### src/rtl/pwm8_pkg.sv
// Shared types and defaults for the 8-bit PWM generator.
package pwm8_pkg;

    localparam int unsigned PwmWidth   = 8;
    localparam int unsigned PwmDeadCyc = 2;

    typedef enum logic [1:0] {
        StIdle = 2'd0,
        StSync = 2'd1,
        StRun  = 2'd2
    } pwm8_state_e;

endpackage

### src/rtl/pwm8_deadtime.sv
// Complementary output stage with dead-time: after either output falls, the
// other may rise only once DEAD_CYC clocks have passed with both low.
module pwm8_deadtime #(
    parameter int unsigned DEAD_CYC = 2
) (
    input  logic clock,
    input  logic reset,
    input  logic force_off,
    input  logic pwm_ref,
    output logic pwm_p,
    output logic pwm_n
);

    localparam int unsigned CntW = (DEAD_CYC > 0) ? $clog2(DEAD_CYC + 1) : 1;

    logic            p_q, p_d, n_q, n_d;
    logic [CntW-1:0] dead_q, dead_d;
    logic            want_p, want_n, dead_ok;

    assign want_p  = pwm_ref & ~force_off;
    assign want_n  = ~pwm_ref & ~force_off;
    // A count of 1 means this edge completes the gap.
    assign dead_ok = (dead_q <= CntW'(1));

    // Falling edges are immediate and restart the gap; rising edges wait for it.
    always_comb begin
        p_d    = p_q;
        n_d    = n_q;
        dead_d = (dead_q != '0) ? dead_q - CntW'(1) : '0;
        if (p_q && !want_p) begin
            p_d    = 1'b0;
            dead_d = CntW'(DEAD_CYC);
        end else if (!p_q && want_p && !n_q && dead_ok) begin
            p_d = 1'b1;
        end
        if (n_q && !want_n) begin
            n_d    = 1'b0;
            dead_d = CntW'(DEAD_CYC);
        end else if (!n_q && want_n && !p_q && dead_ok) begin
            n_d = 1'b1;
        end
    end

    // Output and gap-counter registers.
    always_ff @(posedge clock or posedge reset) begin
        if (reset) begin
            p_q    <= 1'b0;
            n_q    <= 1'b0;
            dead_q <= '0;
        end else begin
            p_q    <= p_d;
            n_q    <= n_d;
            dead_q <= dead_d;
        end
    end

    assign pwm_p = p_q;
    assign pwm_n = n_q;

endmodule

### src/rtl/pwm8_gen.sv
// PWM generator driven by an external free-running counter. Duty is written
// through a one-entry valid/ready shadow and committed only at counter wrap.
// Optional complementary dead-time output: define PWM8_DEADTIME_EN.
module pwm8_gen
    import pwm8_pkg::*;
#(
    parameter int unsigned WIDTH    = PwmWidth,
    parameter int unsigned DEAD_CYC = PwmDeadCyc
) (
    input  logic             clock,
    input  logic             reset,
    input  logic             en,
    input  logic [WIDTH-1:0] cnt_in,
    input  logic             duty_valid,
    input  logic [WIDTH-1:0] duty_data,
    output logic             duty_ready,
    output logic             pwm_out,
`ifdef PWM8_DEADTIME_EN
    output logic             pwm_n_out,
`endif
    output logic             period_tick
);

    pwm8_state_e      state_q, state_d;
    logic [WIDTH-1:0] cnt_prev_q;
    logic [WIDTH-1:0] shadow_q, shadow_d;
    logic [WIDTH-1:0] active_q, active_d;
    logic             pending_q, pending_d;
    logic             pwm_q, pwm_d;
    logic             tick_q, tick_d;
    logic             wrap, running, accept;

    // Any backwards step of the count (normal FF->00 or an upstream reset) is a wrap.
    assign wrap       = (cnt_in < cnt_prev_q);
    assign running    = en && (state_q != StIdle);
    assign duty_ready = ~pending_q;
    assign accept     = duty_valid && duty_ready;

    // Shadow/active duty update. Accept only happens with pending clear, so it
    // never collides with a commit; a same-cycle accept lands in shadow only.
    always_comb begin
        shadow_d  = shadow_q;
        active_d  = active_q;
        pending_d = pending_q;
        if (running && wrap && pending_q) begin
            active_d  = shadow_q;
            pending_d = 1'b0;
        end
        if (accept) begin
            shadow_d  = duty_data;
            pending_d = 1'b1;
        end
    end

    // FSM next state, compare and tick. The wrap edge that leaves SYNC already
    // drives the compare so the first period is full length.
    always_comb begin
        state_d = state_q;
        pwm_d   = 1'b0;
        tick_d  = 1'b0;
        if (!en) begin
            state_d = StIdle;
        end else begin
            unique case (state_q)
                StIdle: state_d = StSync;
                StSync: begin
                    if (wrap) begin
                        state_d = StRun;
                        pwm_d   = (cnt_in < active_d);
                        tick_d  = 1'b1;
                    end
                end
                StRun: begin
                    pwm_d  = (cnt_in < active_d);
                    tick_d = wrap;
                end
                default: state_d = StIdle;
            endcase
        end
    end

    // Previous count, sampled every clock regardless of state.
    always_ff @(posedge clock or posedge reset) begin
        if (reset) cnt_prev_q <= '0;
        else       cnt_prev_q <= cnt_in;
    end

    // Duty shadow/active registers.
    always_ff @(posedge clock or posedge reset) begin
        if (reset) begin
            shadow_q  <= '0;
            active_q  <= '0;
            pending_q <= 1'b0;
        end else begin
            shadow_q  <= shadow_d;
            active_q  <= active_d;
            pending_q <= pending_d;
        end
    end

    // FSM state and registered outputs.
    always_ff @(posedge clock or posedge reset) begin
        if (reset) begin
            state_q <= StIdle;
            pwm_q   <= 1'b0;
            tick_q  <= 1'b0;
        end else begin
            state_q <= state_d;
            pwm_q   <= pwm_d;
            tick_q  <= tick_d;
        end
    end

    assign period_tick = tick_q;

`ifdef PWM8_DEADTIME_EN
    logic idle;
    assign idle = (state_q == StIdle);

    pwm8_deadtime #(
        .DEAD_CYC (DEAD_CYC)
    ) u_deadtime (
        .clock     (clock),
        .reset     (reset),
        .force_off (idle),
        .pwm_ref   (pwm_q),
        .pwm_p     (pwm_out),
        .pwm_n     (pwm_n_out)
    );
`else
    logic unused_dead_cyc;
    assign unused_dead_cyc = ^DEAD_CYC;
    assign pwm_out         = pwm_q;
`endif

endmodule
### config.mk
export PLATFORM = ihp-sg13g2
export DESIGN_NAME = pwm8_gen
export DESIGN_NICKNAME = d
export VERILOG_FILES = /design/src/rtl/pwm8_pkg.sv /design/src/rtl/pwm8_deadtime.sv /design/src/rtl/pwm8_gen.sv
export SDC_FILE = /design/constraint.sdc
export NUM_CORES = 1
export LEC_CHECK = 0
export BUFFER_PORTS_ARGS = -buffer_cell sg13g2_buf_2
export CORE_MARGIN = 20
export CORE_UTILIZATION = 55
export CTS_BUF_LIST = sg13g2_buf_8
export DETAILED_ROUTE_END_ITERATION = 10
export PLACE_DENSITY_LB_ADDON = 0.12
export SLEW_MARGIN = 0
export SYNTH_ARGS = -nofsm -noshare
export SYNTH_HDL_FRONTEND = slang
export SYNTH_SLANG_ARGS = --single-unit
### constraint.sdc
create_clock -name clock -period 4.6 [get_ports clock]
set_clock_uncertainty 0.05 [all_clocks]
set_input_delay 0.23 -clock clock [delete_from_list [all_inputs] [get_ports clock]]
set_output_delay 0.23 -clock clock [all_outputs]
set_load 0.02 [all_outputs]
==> impl_metrics.prom, run 1 <==
# TYPE chip_impl_metric gauge
chip_impl_info{name="result_of_the_run",value="completed"} 1
chip_impl_info{name="timing.critical_path.from",value="cnt_prev_q[2]"} 1
chip_impl_metric{name="die_h",unit="um"} 108
chip_impl_metric{name="cts.sink_count",unit=""} 29
chip_impl_metric{name="worst_voltage_drop_across_the_vdd_grid",unit="mV"} 2.22
chip_impl_metric{name="drv_fanout",unit=""} 0
chip_impl_metric{name="grt_start_max_net_pins",unit=""} 9
chip_impl_metric{name="synth_top_cell_area_share",unit="%"} 55.4
chip_impl_metric{name="cellInternalPower",unit="uW"} 658
chip_impl_metric{name="fin_crit_share",unit="%"} 40.8
chip_impl_metric{name="yosys_register_bits",unit=""} 29
chip_impl_metric{name="finalHoldWorstSlack",unit="ns"} 0.109
chip_impl_metric{name="total_clock_buffers_created_by_cts",unit=""} 9
chip_impl_metric{name="final-max-slew-violation-count",unit=""} 0
chip_impl_info{name="worstSetupEndpointType",value="register"} 1
chip_impl_metric{name="nFillCells",unit=""} 204
chip_impl_metric{name="hold-path-cell-count",unit=""} 1
chip_impl_metric{name="number_of_violations_of_the_max_capacitance_limit",unit=""} 0
chip_impl_metric{name="cts.hold.buffers_added",unit=""} 0
chip_impl_metric{name="worst-path-max-fanout",unit=""} 8
chip_impl_metric{name="grt_first_pass_wirelength",unit="um"} 6770
chip_impl_metric{name="width_of_the_die",unit="um"} 108
chip_impl_metric{name="r2r_slack",unit="ns"} 2.72
chip_impl_metric{name="final_period_minus_worst_setup_slack",unit="ns"} 1.88
chip_impl_metric{name="pre_cts_ws",unit="ns"} 2.61
chip_impl_info{name="clock_tree_from_tritoncts",value="built"} 1
chip_impl_metric{name="initial_core_util",unit="%"} 58.9
chip_impl_metric{name="drive_gt1_share",unit="%"} 20.8
chip_impl_metric{name="timing.final.hold_violations",unit=""} 0
chip_impl_metric{name="cellPowerDensity",unit="nW/um^2"} 273
chip_impl_metric{name="routabilityCongestion",unit=""} 0.496
chip_impl_metric{name="max_clock_freq",unit="MHz"} 533
chip_impl_metric{name="p_clk_share",unit="%"} 26.5
chip_impl_metric{name="ys_seq_area_share",unit="%"} 55.4
chip_impl_info{name="yosys-top-cells-area",value="sg13g2_dfrbpq_1 (55%), sg13g2_mux2_1 (7.8%), sg13g2_o21ai_1 (4.6%)"} 1
chip_impl_metric{name="route.vias.total",unit=""} 1070
chip_impl_metric{name="detail_route.iter0.violations",unit=""} 65
chip_impl_metric{name="worst_slew_pin_slew",unit="ns"} 0.374
chip_impl_metric{name="post_drt_wl_per_cell",unit="um"} 22.7
chip_impl_metric{name="design.core.area",unit="sq um"} 4350
chip_impl_metric{name="rows",unit=""} 17
chip_impl_metric{name="design.portCount",unit=""} 23
chip_impl_metric{name="grt.total_usage",unit="%"} 5.28
chip_impl_info{name="timing.rr.start",value="cnt_prev_q[2]"} 1
chip_impl_metric{name="cts-resized-gates",unit=""} 0
chip_impl_metric{name="antenna_cells",unit=""} 0
chip_impl_info{name="critical_path.startpoint_type",value="register"} 1
chip_impl_metric{name="setup_violations",unit=""} 0
chip_impl_metric{name="synth_area",unit="sq um"} 2560
chip_impl_metric{name="sw_frac_of_total",unit="%"} 19.7
chip_impl_metric{name="post-route-cell-area",unit="sq um"} 3000
chip_impl_metric{name="drc",unit=""} 0
chip_impl_metric{name="clk_pin_slew_worst_paths",unit="ns"} 0.02
chip_impl_metric{name="syn_to_final_growth",unit="%"} 16.9
chip_impl_metric{name="net_switching_component_of_the_power",unit="uW"} 161
chip_impl_metric{name="post_synth_inst_count",unit=""} 140
chip_impl_metric{name="crit_path_max_incr_delay",unit="ns"} 0.34
chip_impl_metric{name="cp.arrival",unit="ns"} 1.88
chip_impl_metric{name="syn_nets",unit=""} 160
chip_impl_metric{name="max-slew-margin-rel",unit="%"} 85.1
chip_impl_metric{name="worst-r2r-cell-count",unit=""} 9
chip_impl_metric{name="cts_setup_buffers",unit=""} 0
chip_impl_metric{name="fin_setup_tns",unit="ns"} 0
chip_impl_metric{name="tap-cell-count",unit=""} 0
chip_impl_metric{name="io_buffer_count",unit=""} 22
chip_impl_metric{name="yosysUniqueCellTypes",unit=""} 27
chip_impl_metric{name="grt.overflow.total",unit=""} 0
chip_impl_metric{name="post_synth.cell_area_avg",unit="sq um"} 18.3
chip_impl_metric{name="crit_required",unit="ns"} 4.60
chip_impl_info{name="timing.hold.worst.start",value="cnt_in[1]"} 1
chip_impl_metric{name="antenna_violations_before_repair",unit=""} 0
chip_impl_metric{name="metal4_wirelength",unit="um"} 27
chip_impl_info{name="cp_common_cell",value="sg13g2_o21ai_1"} 1
chip_impl_metric{name="drt-total-wl",unit="um"} 4050
chip_impl_metric{name="yosysWarningCount",unit=""} 1
chip_impl_info{name="clockRootBuffer",value="sg13g2_buf_8"} 1
chip_impl_info{name="final_common_cell",value="sg13g2_dfrbpq_1"} 1
chip_impl_info{name="min_to",value="cnt_prev_q[1]"} 1
chip_impl_info{name="critPathKind",value="reg2reg"} 1
chip_impl_metric{name="power_frac_comb",unit="%"} 16.3
chip_impl_metric{name="ctsHtreeMaxLevel",unit=""} 3
chip_impl_metric{name="worst_skew_pair.late_latency",unit="ns"} 0.16
chip_impl_info{name="rsz0062_at_grt",value="no"} 1
chip_impl_metric{name="wirelength_metal2",unit="um"} 2110
chip_impl_metric{name="avgViaCountPerCell",unit=""} 6.01
chip_impl_info{name="cp_slowest_cell",value="sg13g2_o21ai_1"} 1
chip_impl_info{name="synth_area_leader_cell",value="sg13g2_dfrbpq_1"} 1
chip_impl_metric{name="setup_ws",unit="ns"} 2.72
chip_impl_info{name="path_cells",value="nand2b_1, o21ai_1, a221oi_1, o21ai_1, buf_1, mux2_2, and2_1, or4_1, and4_1"} 1
chip_impl_metric{name="final_net_count",unit=""} 197
chip_impl_metric{name="drtPass1Iterations",unit=""} 4
chip_impl_metric{name="leakagePower",unit="nW"} 105
chip_impl_metric{name="final_antenna_net_count",unit=""} 0
chip_impl_info{name="critical_path.reg2reg.endpoint",value="pwm_out"} 1
chip_impl_metric{name="placement.cell_area",unit="sq um"} 2770
chip_impl_metric{name="power.sequential.fraction",unit="%"} 57.2
chip_impl_info{name="layout_common_cells",value="sg13g2_dfrbpq_1 (29), sg13g2_inv_1 (22), sg13g2_buf_2 (22)"} 1
chip_impl_metric{name="metal3RoutedLength",unit="um"} 1910
chip_impl_metric{name="hpwl_after_dpl",unit="um"} 3170
chip_impl_metric{name="clk_path_buf_depth",unit=""} 2
chip_impl_metric{name="dieArea",unit="sq um"} 11700
chip_impl_info{name="timing.hold.worst.class",value="in2reg"} 1
chip_impl_metric{name="grt_pass1_vias",unit=""} 1136
-- worst max-delay path by stage --
stage / to / slack (ns) / depth (start not counted)
3_5_place_dp: pwm_out / 2.61 / 10
2_1_floorplan: pwm_out / 3.09 / 9
6_report: pwm_out / 2.72 / 9
3_3_place_gp: pwm_out / 2.66 / 10
5_1_grt: pwm_out / 2.58 / 9
4_1_cts: pwm_out / 2.73 / 9
-- final cells by class --
| type | instances | area, sq um | area share, % |
|---|---|---|---|
| Timing Repair Buffer | 29 | 250 | 8.35 |
| Multi-Input combinational cell | 89 | 994 | 33.2 |
| Sequential cell | 29 | 1420 | 47.4 |
| Clock inverter | 3 | 16.3 | 0.545 |
| Inverter | 19 | 103 | 3.45 |
| Clock buffer | 9 | 212 | 7.08 |
-- through the flow --
| step | total power [mW] | cells | util [%] |
|---|---|---|---|
| finish | 0.819 | 178 | 68.9 |
| global route | 0.856 | 178 | 68.9 |
| CTS | 0.823 | 178 | 68.9 |
| detailed placement | 0.604 | 166 | 63.7 |
| global placement | 0.598 | 166 | 63.7 |
| floorplan | 0.569 | 140 | - |
-- power groups by stage --
stage,clock [mW],combinational (mW),sequential (mW)
after floorplan,0,0.107,0.462
after global placement,0,0.128,0.470
after detailed placement,0,0.132,0.472
after CTS,0.220,0.134,0.470
after global routing,0.228,0.150,0.477
final,0.217,0.134,0.469
-- registers in the layout (all words and copies together), names as in the netlist --
register     cells
cnt_prev_q       8
shadow_q         8
pending_q        1
period_tick      1
state_q          2
pwm_out          1
active_q         8
-- routing by layer --
metal / vias to the layer above / share of wire, % / global-route usage (%)
Metal1: 579 / - / -
Metal2: 477 / 52 / 12.9
Metal3: 14 / 47 / 8.70
Metal4: 0 / 0.67 / 0
Metal5: - / 0 / 0
-- worst max-delay path, delay by kind of cell, from the launching register on --
family                 cells  cell delay, ns
and+or+nand+nor            4            0.47
muxes                      1            0.23
buffers and inverters      1            0.26
AOI/OAI and AO/OA          3            0.56
DFF                        1            0.18
-- logic make-up after synthesis --
family | share of synthesized area (%)
multiplexers | 10.9
buffers and inverters | 5.80
flip-flops | 55.4
AND/OR/NAND/NOR | 15.2
AO/OA/AOI/OAI | 12.1
XOR/XNOR | 0.566
-- synth_stat cells (all sizes together) --
cell / instances
or4: 1
inv: 19
nor2b: 5
xor2: 1
nand2: 13
or3: 1
nor4: 2
a221oi: 6
or2: 3
dfrbpq: 29
nor3: 1
a21oi: 8
o21ai: 13
buf: 3
mux2: 15
and4: 1
a22oi: 3
nand3b: 2
nand2b: 7
nand3: 1
nor2: 4
and2: 2
(Power assumes the default switching activity.)
==> run 2: changes to the inputs <==
==> constraint.sdc (replaced) <==
create_clock -name clock -period 1.95 [get_ports clock]
set_clock_uncertainty 0.05 [all_clocks]
set_input_delay 0.0975 -clock clock [delete_from_list [all_inputs] [get_ports clock]]
set_output_delay 0.0975 -clock clock [all_outputs]
set_load 0.02 [all_outputs]
==> impl_metrics.prom, run 2 (synthesis results as in run 1) <==
# TYPE chip_impl_metric gauge
chip_impl_info{name="result_of_the_run",value="completed"} 1
chip_impl_metric{name="drive_gt1_share",unit="%"} 20.7
chip_impl_info{name="clock_tree_from_tritoncts",value="built"} 1
chip_impl_metric{name="fin_crit_share",unit="%"} 96.5
chip_impl_metric{name="max-slew-margin-rel",unit="%"} 87.7
chip_impl_metric{name="number_of_violations_of_the_max_capacitance_limit",unit=""} 0
chip_impl_metric{name="post_drt_wl_per_cell",unit="um"} 23.3
chip_impl_metric{name="grt.total_usage",unit="%"} 5.64
chip_impl_metric{name="crit_required",unit="ns"} 1.95
chip_impl_metric{name="clk_path_buf_depth",unit=""} 2
chip_impl_metric{name="final_antenna_net_count",unit=""} 0
chip_impl_metric{name="hpwl_after_dpl",unit="um"} 3250
chip_impl_info{name="final_common_cell",value="sg13g2_dfrbpq_1"} 1
chip_impl_metric{name="final-max-slew-violation-count",unit=""} 0
chip_impl_metric{name="dieArea",unit="sq um"} 11700
chip_impl_metric{name="cp.arrival",unit="ns"} 1.88
chip_impl_metric{name="grt.overflow.total",unit=""} 0
chip_impl_metric{name="max_clock_freq",unit="MHz"} 531
chip_impl_metric{name="drc",unit=""} 0
chip_impl_info{name="cp_slowest_cell",value="sg13g2_dlygate4sd3_1"} 1
chip_impl_metric{name="grt_start_max_net_pins",unit=""} 9
chip_impl_info{name="timing.rr.start",value="cnt_prev_q[7]"} 1
chip_impl_metric{name="sw_frac_of_total",unit="%"} 19.9
chip_impl_metric{name="drtPass1Iterations",unit=""} 4
chip_impl_info{name="critical_path.startpoint_type",value="input pin"} 1
chip_impl_metric{name="drt-total-wl",unit="um"} 4380
chip_impl_metric{name="cts.sink_count",unit=""} 29
chip_impl_metric{name="nFillCells",unit=""} 197
chip_impl_metric{name="initial_core_util",unit="%"} 58.9
chip_impl_metric{name="ctsHtreeMaxLevel",unit=""} 3
chip_impl_metric{name="design.core.area",unit="sq um"} 4350
chip_impl_metric{name="setup_violations",unit=""} 0
chip_impl_metric{name="io_buffer_count",unit=""} 22
chip_impl_metric{name="finalHoldWorstSlack",unit="ns"} 0.0135
chip_impl_metric{name="cellPowerDensity",unit="nW/um^2"} 622
chip_impl_info{name="path_cells",value="dlygate4sd3_1, buf_2, xor2_1, a221oi_1, a221oi_1, o21ai_1, buf_1, buf_2, mux2_2, a221oi_1, or4_1, and4_1"} 1
chip_impl_metric{name="timing.final.hold_violations",unit=""} 0
chip_impl_metric{name="antenna_violations_before_repair",unit=""} 0
chip_impl_info{name="worstSetupEndpointType",value="register"} 1
chip_impl_metric{name="total_clock_buffers_created_by_cts",unit=""} 9
chip_impl_metric{name="antenna_cells",unit=""} 0
chip_impl_metric{name="grt_first_pass_wirelength",unit="um"} 7260
chip_impl_info{name="critPathKind",value="in2reg"} 1
chip_impl_metric{name="tap-cell-count",unit=""} 0
chip_impl_info{name="timing.hold.worst.start",value="cnt_in[5]"} 1
chip_impl_metric{name="net_switching_component_of_the_power",unit="uW"} 388
chip_impl_metric{name="drv_fanout",unit=""} 0
chip_impl_metric{name="power.sequential.fraction",unit="%"} 56.8
chip_impl_metric{name="r2r_slack",unit="ns"} 0.26
chip_impl_metric{name="worst_skew_pair.late_latency",unit="ns"} 0.17
chip_impl_metric{name="crit_path_max_incr_delay",unit="ns"} 0.36
chip_impl_info{name="cp_common_cell",value="sg13g2_a221oi_1"} 1
chip_impl_metric{name="clk_pin_slew_worst_paths",unit="ns"} 0.02
chip_impl_metric{name="rows",unit=""} 17
chip_impl_info{name="timing.hold.worst.class",value="in2reg"} 1
chip_impl_metric{name="p_clk_share",unit="%"} 26.1
chip_impl_info{name="clockRootBuffer",value="sg13g2_buf_8"} 1
chip_impl_metric{name="worst-path-max-fanout",unit=""} 7
chip_impl_metric{name="avgViaCountPerCell",unit=""} 6.01
chip_impl_metric{name="leakagePower",unit="nW"} 98.9
chip_impl_metric{name="routabilityCongestion",unit=""} 0.495
chip_impl_metric{name="grt_pass1_vias",unit=""} 1188
chip_impl_metric{name="power_frac_comb",unit="%"} 17.1
chip_impl_metric{name="pre_cts_ws",unit="ns"} 0.210
chip_impl_metric{name="cellInternalPower",unit="mW"} 1.56
chip_impl_metric{name="syn_to_final_growth",unit="%"} 22.4
chip_impl_info{name="layout_top_registers",value="active_q x8, cnt_prev_q x8, shadow_q x8"} 1
chip_impl_metric{name="final_period_minus_worst_setup_slack",unit="ns"} 1.88
chip_impl_metric{name="worst_voltage_drop_across_the_vdd_grid",unit="mV"} 5.66
chip_impl_metric{name="detail_route.iter0.violations",unit=""} 76
chip_impl_metric{name="width_of_the_die",unit="um"} 108
chip_impl_metric{name="setup_ws",unit="ns"} 0.0684
chip_impl_metric{name="final_util",unit="%"} 72.1
chip_impl_metric{name="design.portCount",unit=""} 23
chip_impl_metric{name="final_net_count",unit=""} 207
chip_impl_metric{name="worst_slew_pin_slew",unit="ns"} 0.309
chip_impl_metric{name="die_h",unit="um"} 108
chip_impl_info{name="timing.critical_path.from",value="cnt_in[2]"} 1
chip_impl_metric{name="route.vias.total",unit=""} 1129
chip_impl_info{name="layout_common_cells",value="sg13g2_dfrbpq_1 (29), sg13g2_buf_2 (24), sg13g2_inv_1 (22)"} 1
## run 2: what timing repair did
action	4_1_cts	5_1_grt
hold endpoints to repair	7	0
hold buffers	7	0
gates resized for setup	0	2
setup endpoints to repair	0	1
setup buffers	0	2
## run 2: metal layers
metal	global-route usage, %	routed length [um]	vias to the layer above
Metal5	0	0	-
Metal4	0	109	0
Metal3	8.97	1940	19
Metal2	14.3	2330	509
Metal1	-	-	601
## run 2: critical path, delay by kind of cell
family / cells / cell delay, ns
compound gates: 4 / 0.50
xor+xnor: 1 / 0.10
buf+inv: 4 / 0.72
mux: 1 / 0.20
simple gates: 2 / 0.28
## run 2: final timing paths
check	cells after the start	to
worst max register to register	10	pwm_out
min in group asynchronous	2	shadow_q[1]
max in group asynchronous	4	cnt_prev_q[4]
worst max-delay path	12	pwm_out
worst min-delay path	1	cnt_prev_q[5]
worst min register to register	2	active_q[2]
## run 2: per-stage QoR
step | std cells | total power, mW | instance area, sq um | setup TNS (ns)
after detailed placement | 167 | 1.43 | 2780 | 0
final | 188 | 1.95 | 3140 | 0
after CTS | 186 | 1.95 | 3120 | 0
after global routing | 188 | 2.04 | 3140 | -0.00816
after global placement | 167 | 1.41 | 2780 | 0
after floorplan | 140 | 1.34 | 2560 | 0
## run 2: layout make-up
cell class,instances,area [sq um],area share (%)
timing repair buffer,39,390,12.4
inverter,19,103,3.30
multi-input combinational,89,994,31.7
clock buffer,9,212,6.77
clock inverter,3,16.3,0.521
sequential,29,1420,45.3
## run 2: power groups by stage
stage,clock [mW],sequential [mW],combinational (mW)
5_1_grt,0.539,1.12,0.374
6_report,0.510,1.11,0.333
4_1_cts,0.515,1.11,0.331
3_5_place_dp,0,1.11,0.317
3_3_place_gp,0,1.11,0.306
2_1_floorplan,0,1.09,0.252
==> run 3: changes to the inputs <==
--- a/config.mk
+++ b/config.mk
@@ -11,6 +11,7 @@
 export CTS_BUF_LIST = sg13g2_buf_8
 export DETAILED_ROUTE_END_ITERATION = 10
 export PLACE_DENSITY_LB_ADDON = 0.12
+export RECOVER_POWER = 50
 export SLEW_MARGIN = 0
 export SYNTH_ARGS = -nofsm -noshare
 export SYNTH_HDL_FRONTEND = slang
==> impl_metrics.prom, run 3 (synthesis results as in run 1) <==
# TYPE chip_impl_metric gauge
chip_impl_info{name="result_of_the_run",value="completed"} 1
chip_impl_metric{name="setup_violations",unit=""} 0
chip_impl_metric{name="place_inst",unit=""} 167
chip_impl_info{name="clock_tree_from_tritoncts",value="built"} 1
chip_impl_metric{name="multi_input_area",unit="sq um"} 994
chip_impl_metric{name="die_h",unit="um"} 108
chip_impl_metric{name="avgViaCountPerCell",unit=""} 6.06
chip_impl_metric{name="design.portCount",unit=""} 23
chip_impl_metric{name="crit_required",unit="ns"} 1.95
chip_impl_metric{name="number_of_violations_of_the_max_capacitance_limit",unit=""} 0
chip_impl_metric{name="total_clock_buffers_created_by_cts",unit=""} 9
chip_impl_metric{name="final_antenna_net_count",unit=""} 0
chip_impl_info{name="timing.hold.worst.class",value="in2reg"} 1
chip_impl_info{name="grt.busiest_layer",value="Metal2"} 1
chip_impl_metric{name="max_clock_freq",unit="MHz"} 531
chip_impl_metric{name="initial_core_util",unit="%"} 58.9
chip_impl_metric{name="globalRoutemetal4Util",unit="%"} 0
chip_impl_metric{name="worst_skew_pair.late_latency",unit="ns"} 0.17
chip_impl_metric{name="nFillCells",unit=""} 198
chip_impl_metric{name="cellPowerDensity",unit="nW/um^2"} 624
chip_impl_metric{name="leakagePower",unit="nW"} 99.1
chip_impl_info{name="layout_common_cells",value="sg13g2_dfrbpq_1 (29), sg13g2_inv_1 (22), sg13g2_buf_1 (16), sg13g2_buf_2 (16)"} 1
chip_impl_metric{name="clk_pin_slew_worst_paths",unit="ns"} 0.02
chip_impl_metric{name="dieArea",unit="sq um"} 11700
chip_impl_metric{name="final-max-slew-violation-count",unit=""} 0
chip_impl_metric{name="placement.cell_area",unit="sq um"} 2780
chip_impl_metric{name="syn_to_final_growth",unit="%"} 21.8
chip_impl_metric{name="final_util",unit="%"} 71.8
chip_impl_metric{name="layout.cells.non_filler",unit=""} 188
chip_impl_metric{name="hpwl_after_dpl",unit="um"} 3250
chip_impl_metric{name="hold-path-cell-count",unit=""} 3
chip_impl_info{name="path_cells",value="dlygate4sd3_1, buf_2, xor2_1, a221oi_1, a221oi_1, o21ai_1, buf_1, buf_2, mux2_2, a221oi_1, or4_1, and4_1"} 1
chip_impl_metric{name="power_frac_comb",unit="%"} 17.0
chip_impl_metric{name="final_period_minus_worst_setup_slack",unit="ns"} 1.88
chip_impl_metric{name="cts.sink_count",unit=""} 29
chip_impl_info{name="clockRootBuffer",value="sg13g2_buf_8"} 1
chip_impl_metric{name="tap-cell-count",unit=""} 0
chip_impl_metric{name="drc",unit=""} 0
chip_impl_metric{name="width_of_the_die",unit="um"} 108
chip_impl_metric{name="fin_crit_share",unit="%"} 96.6
chip_impl_metric{name="groute.layer.metal2.usage",unit="%"} 14.3
chip_impl_metric{name="worst-path-max-fanout",unit=""} 7
chip_impl_metric{name="drive_gt1_share",unit="%"} 16.5
chip_impl_metric{name="antenna_cells",unit=""} 0
chip_impl_metric{name="drt-total-wl",unit="um"} 4390
chip_impl_metric{name="routabilityCongestion",unit=""} 0.495
chip_impl_metric{name="net_switching_component_of_the_power",unit="uW"} 387
chip_impl_metric{name="finalHoldWorstSlack",unit="ns"} 0.0428
chip_impl_metric{name="route.vias.total",unit=""} 1139
chip_impl_metric{name="grt.total_usage",unit="%"} 5.64
chip_impl_info{name="cp_slowest_cell",value="sg13g2_dlygate4sd3_1"} 1
chip_impl_metric{name="power.sequential.fraction",unit="%"} 56.9
chip_impl_metric{name="grt_start_max_net_pins",unit=""} 9
chip_impl_metric{name="power",unit="mW"} 1.95
chip_impl_metric{name="antenna_violations_before_repair",unit=""} 0
chip_impl_info{name="critPathKind",value="in2reg"} 1
chip_impl_metric{name="crit_path_max_incr_delay",unit="ns"} 0.36
chip_impl_info{name="layout_top_registers",value="active_q x8, cnt_prev_q x8, shadow_q x8"} 1
chip_impl_metric{name="detail_route.iter0.violations",unit=""} 73
chip_impl_metric{name="cp.arrival",unit="ns"} 1.88
chip_impl_info{name="critical_path.startpoint_type",value="input pin"} 1
chip_impl_metric{name="drtPass1Iterations",unit=""} 4
chip_impl_metric{name="clk_path_buf_depth",unit=""} 2
chip_impl_metric{name="fin_setup_tns",unit="ns"} 0
chip_impl_info{name="critical_path.top_delay_family",value="buffers and inverters"} 1
chip_impl_metric{name="ctsHtreeMaxLevel",unit=""} 3
chip_impl_metric{name="worst_voltage_drop_across_the_vdd_grid",unit="mV"} 5.67
chip_impl_metric{name="drv_fanout",unit=""} 0
chip_impl_info{name="worstSetupEndpointType",value="register"} 1
chip_impl_metric{name="grt_pass1_vias",unit=""} 1188
chip_impl_metric{name="area_occupied_by_registers",unit="sq um"} 1420
chip_impl_metric{name="final_net_count",unit=""} 207
chip_impl_metric{name="timing.final.hold_violations",unit=""} 0
chip_impl_metric{name="design.core.area",unit="sq um"} 4350
chip_impl_metric{name="sw_frac_of_total",unit="%"} 19.9
chip_impl_metric{name="worst_slew_pin_slew",unit="ns"} 0.310
chip_impl_metric{name="grt.overflow.total",unit=""} 0
chip_impl_metric{name="use_metal3",unit="%"} 8.97
chip_impl_metric{name="p_clk_share",unit="%"} 26.2
chip_impl_info{name="critical_path.reg2reg.endpoint",value="pwm_out"} 1
chip_impl_metric{name="worst-r2r-cell-count",unit=""} 10
chip_impl_metric{name="setup_ws",unit="ns"} 0.0658
chip_impl_metric{name="critPathBufInv",unit=""} 4
chip_impl_metric{name="rows",unit=""} 17
chip_impl_metric{name="max-slew-margin-rel",unit="%"} 87.6
chip_impl_info{name="final_common_cell",value="sg13g2_dfrbpq_1"} 1
chip_impl_info{name="timing.hold.worst.start",value="duty_data[3]"} 1
chip_impl_metric{name="grt_first_pass_wirelength",unit="um"} 7260
chip_impl_info{name="min_to",value="shadow_q[3]"} 1
chip_impl_info{name="timing.rr.start",value="cnt_prev_q[7]"} 1
chip_impl_metric{name="cellInternalPower",unit="mW"} 1.56
chip_impl_metric{name="io_buffer_count",unit=""} 22
chip_impl_metric{name="r2r_slack",unit="ns"} 0.26
chip_impl_metric{name="post_drt_wl_per_cell",unit="um"} 23.4
chip_impl_info{name="cp_common_cell",value="sg13g2_a221oi_1"} 1
chip_impl_metric{name="post-route-cell-area",unit="sq um"} 3120
chip_impl_metric{name="pre_cts_ws",unit="ns"} 0.210
[run 3: cell types whose count changed in the layout (fill, tap and decap cells not counted)]
cell | previous run | this run
sg13g2_buf_1 | 8 | 16
sg13g2_buf_2 | 24 | 16
[run 3: routing by layer]
| metal | vias up | wire (um) |
|---|---|---|
| Metal2 | 516 | 2320 |
| Metal4 | 0 | 89 |
| Metal3 | 21 | 1980 |
| Metal5 | - | 0 |
| Metal1 | 602 | - |
[run 3: final cells by class]
type,instances,area share [%]
Clock buffer,9,6.80
Clock inverter,3,0.523
Sequential cell,29,45.5
Timing Repair Buffer,39,12.0
Multi-Input combinational cell,89,31.8
Inverter,19,3.31
[run 3: worst max-delay path by stage]
stage | startpoint | endpoint | slack (ns) | depth (start not counted)
final | cnt_in[2] | pwm_out | 0.07 | 12
after global routing | cnt_in[2] | pwm_out | -0.008 | 12
after CTS | cnt_in[2] | pwm_out | 0.02 | 11
after detailed placement | cnt_prev_q[7] | pwm_out | 0.21 | 10
after global placement | cnt_in[2] | pwm_out | 0.26 | 10
after floorplan | cnt_prev_q[0] | pwm_out | 0.50 | 9
[run 3: worst reg2reg max path: stages (launching register included)]
cell             delay, ns
sg13g2_dfrbpq_1       0.19
sg13g2_nor2b_1        0.13
sg13g2_nor3_1         0.08
sg13g2_nor4_1         0.21
sg13g2_o21ai_1        0.14
sg13g2_buf_2          0.15
sg13g2_buf_1          0.13
sg13g2_a221oi_1       0.11
sg13g2_o21ai_1        0.09
sg13g2_or4_1          0.21
sg13g2_and4_1         0.09
[run 3: what timing repair did]
| action | CTS | global route |
|---|---|---|
| endpoints found under the hold margin | 7 | 0 |
| hold buffers | 7 | 0 |
| resized for setup | 0 | 2 |
| setup buffers | 0 | 2 |
| setup endpoints to repair | 0 | 1 |
[run 3: power groups by stage]
stage	clock, mW	combinational [mW]	sequential [mW]
finish	0.509	0.330	1.11
global route	0.539	0.372	1.12
CTS	0.515	0.331	1.11
detailed placement	0	0.317	1.11
global placement	0	0.306	1.11
floorplan	0	0.252	1.09
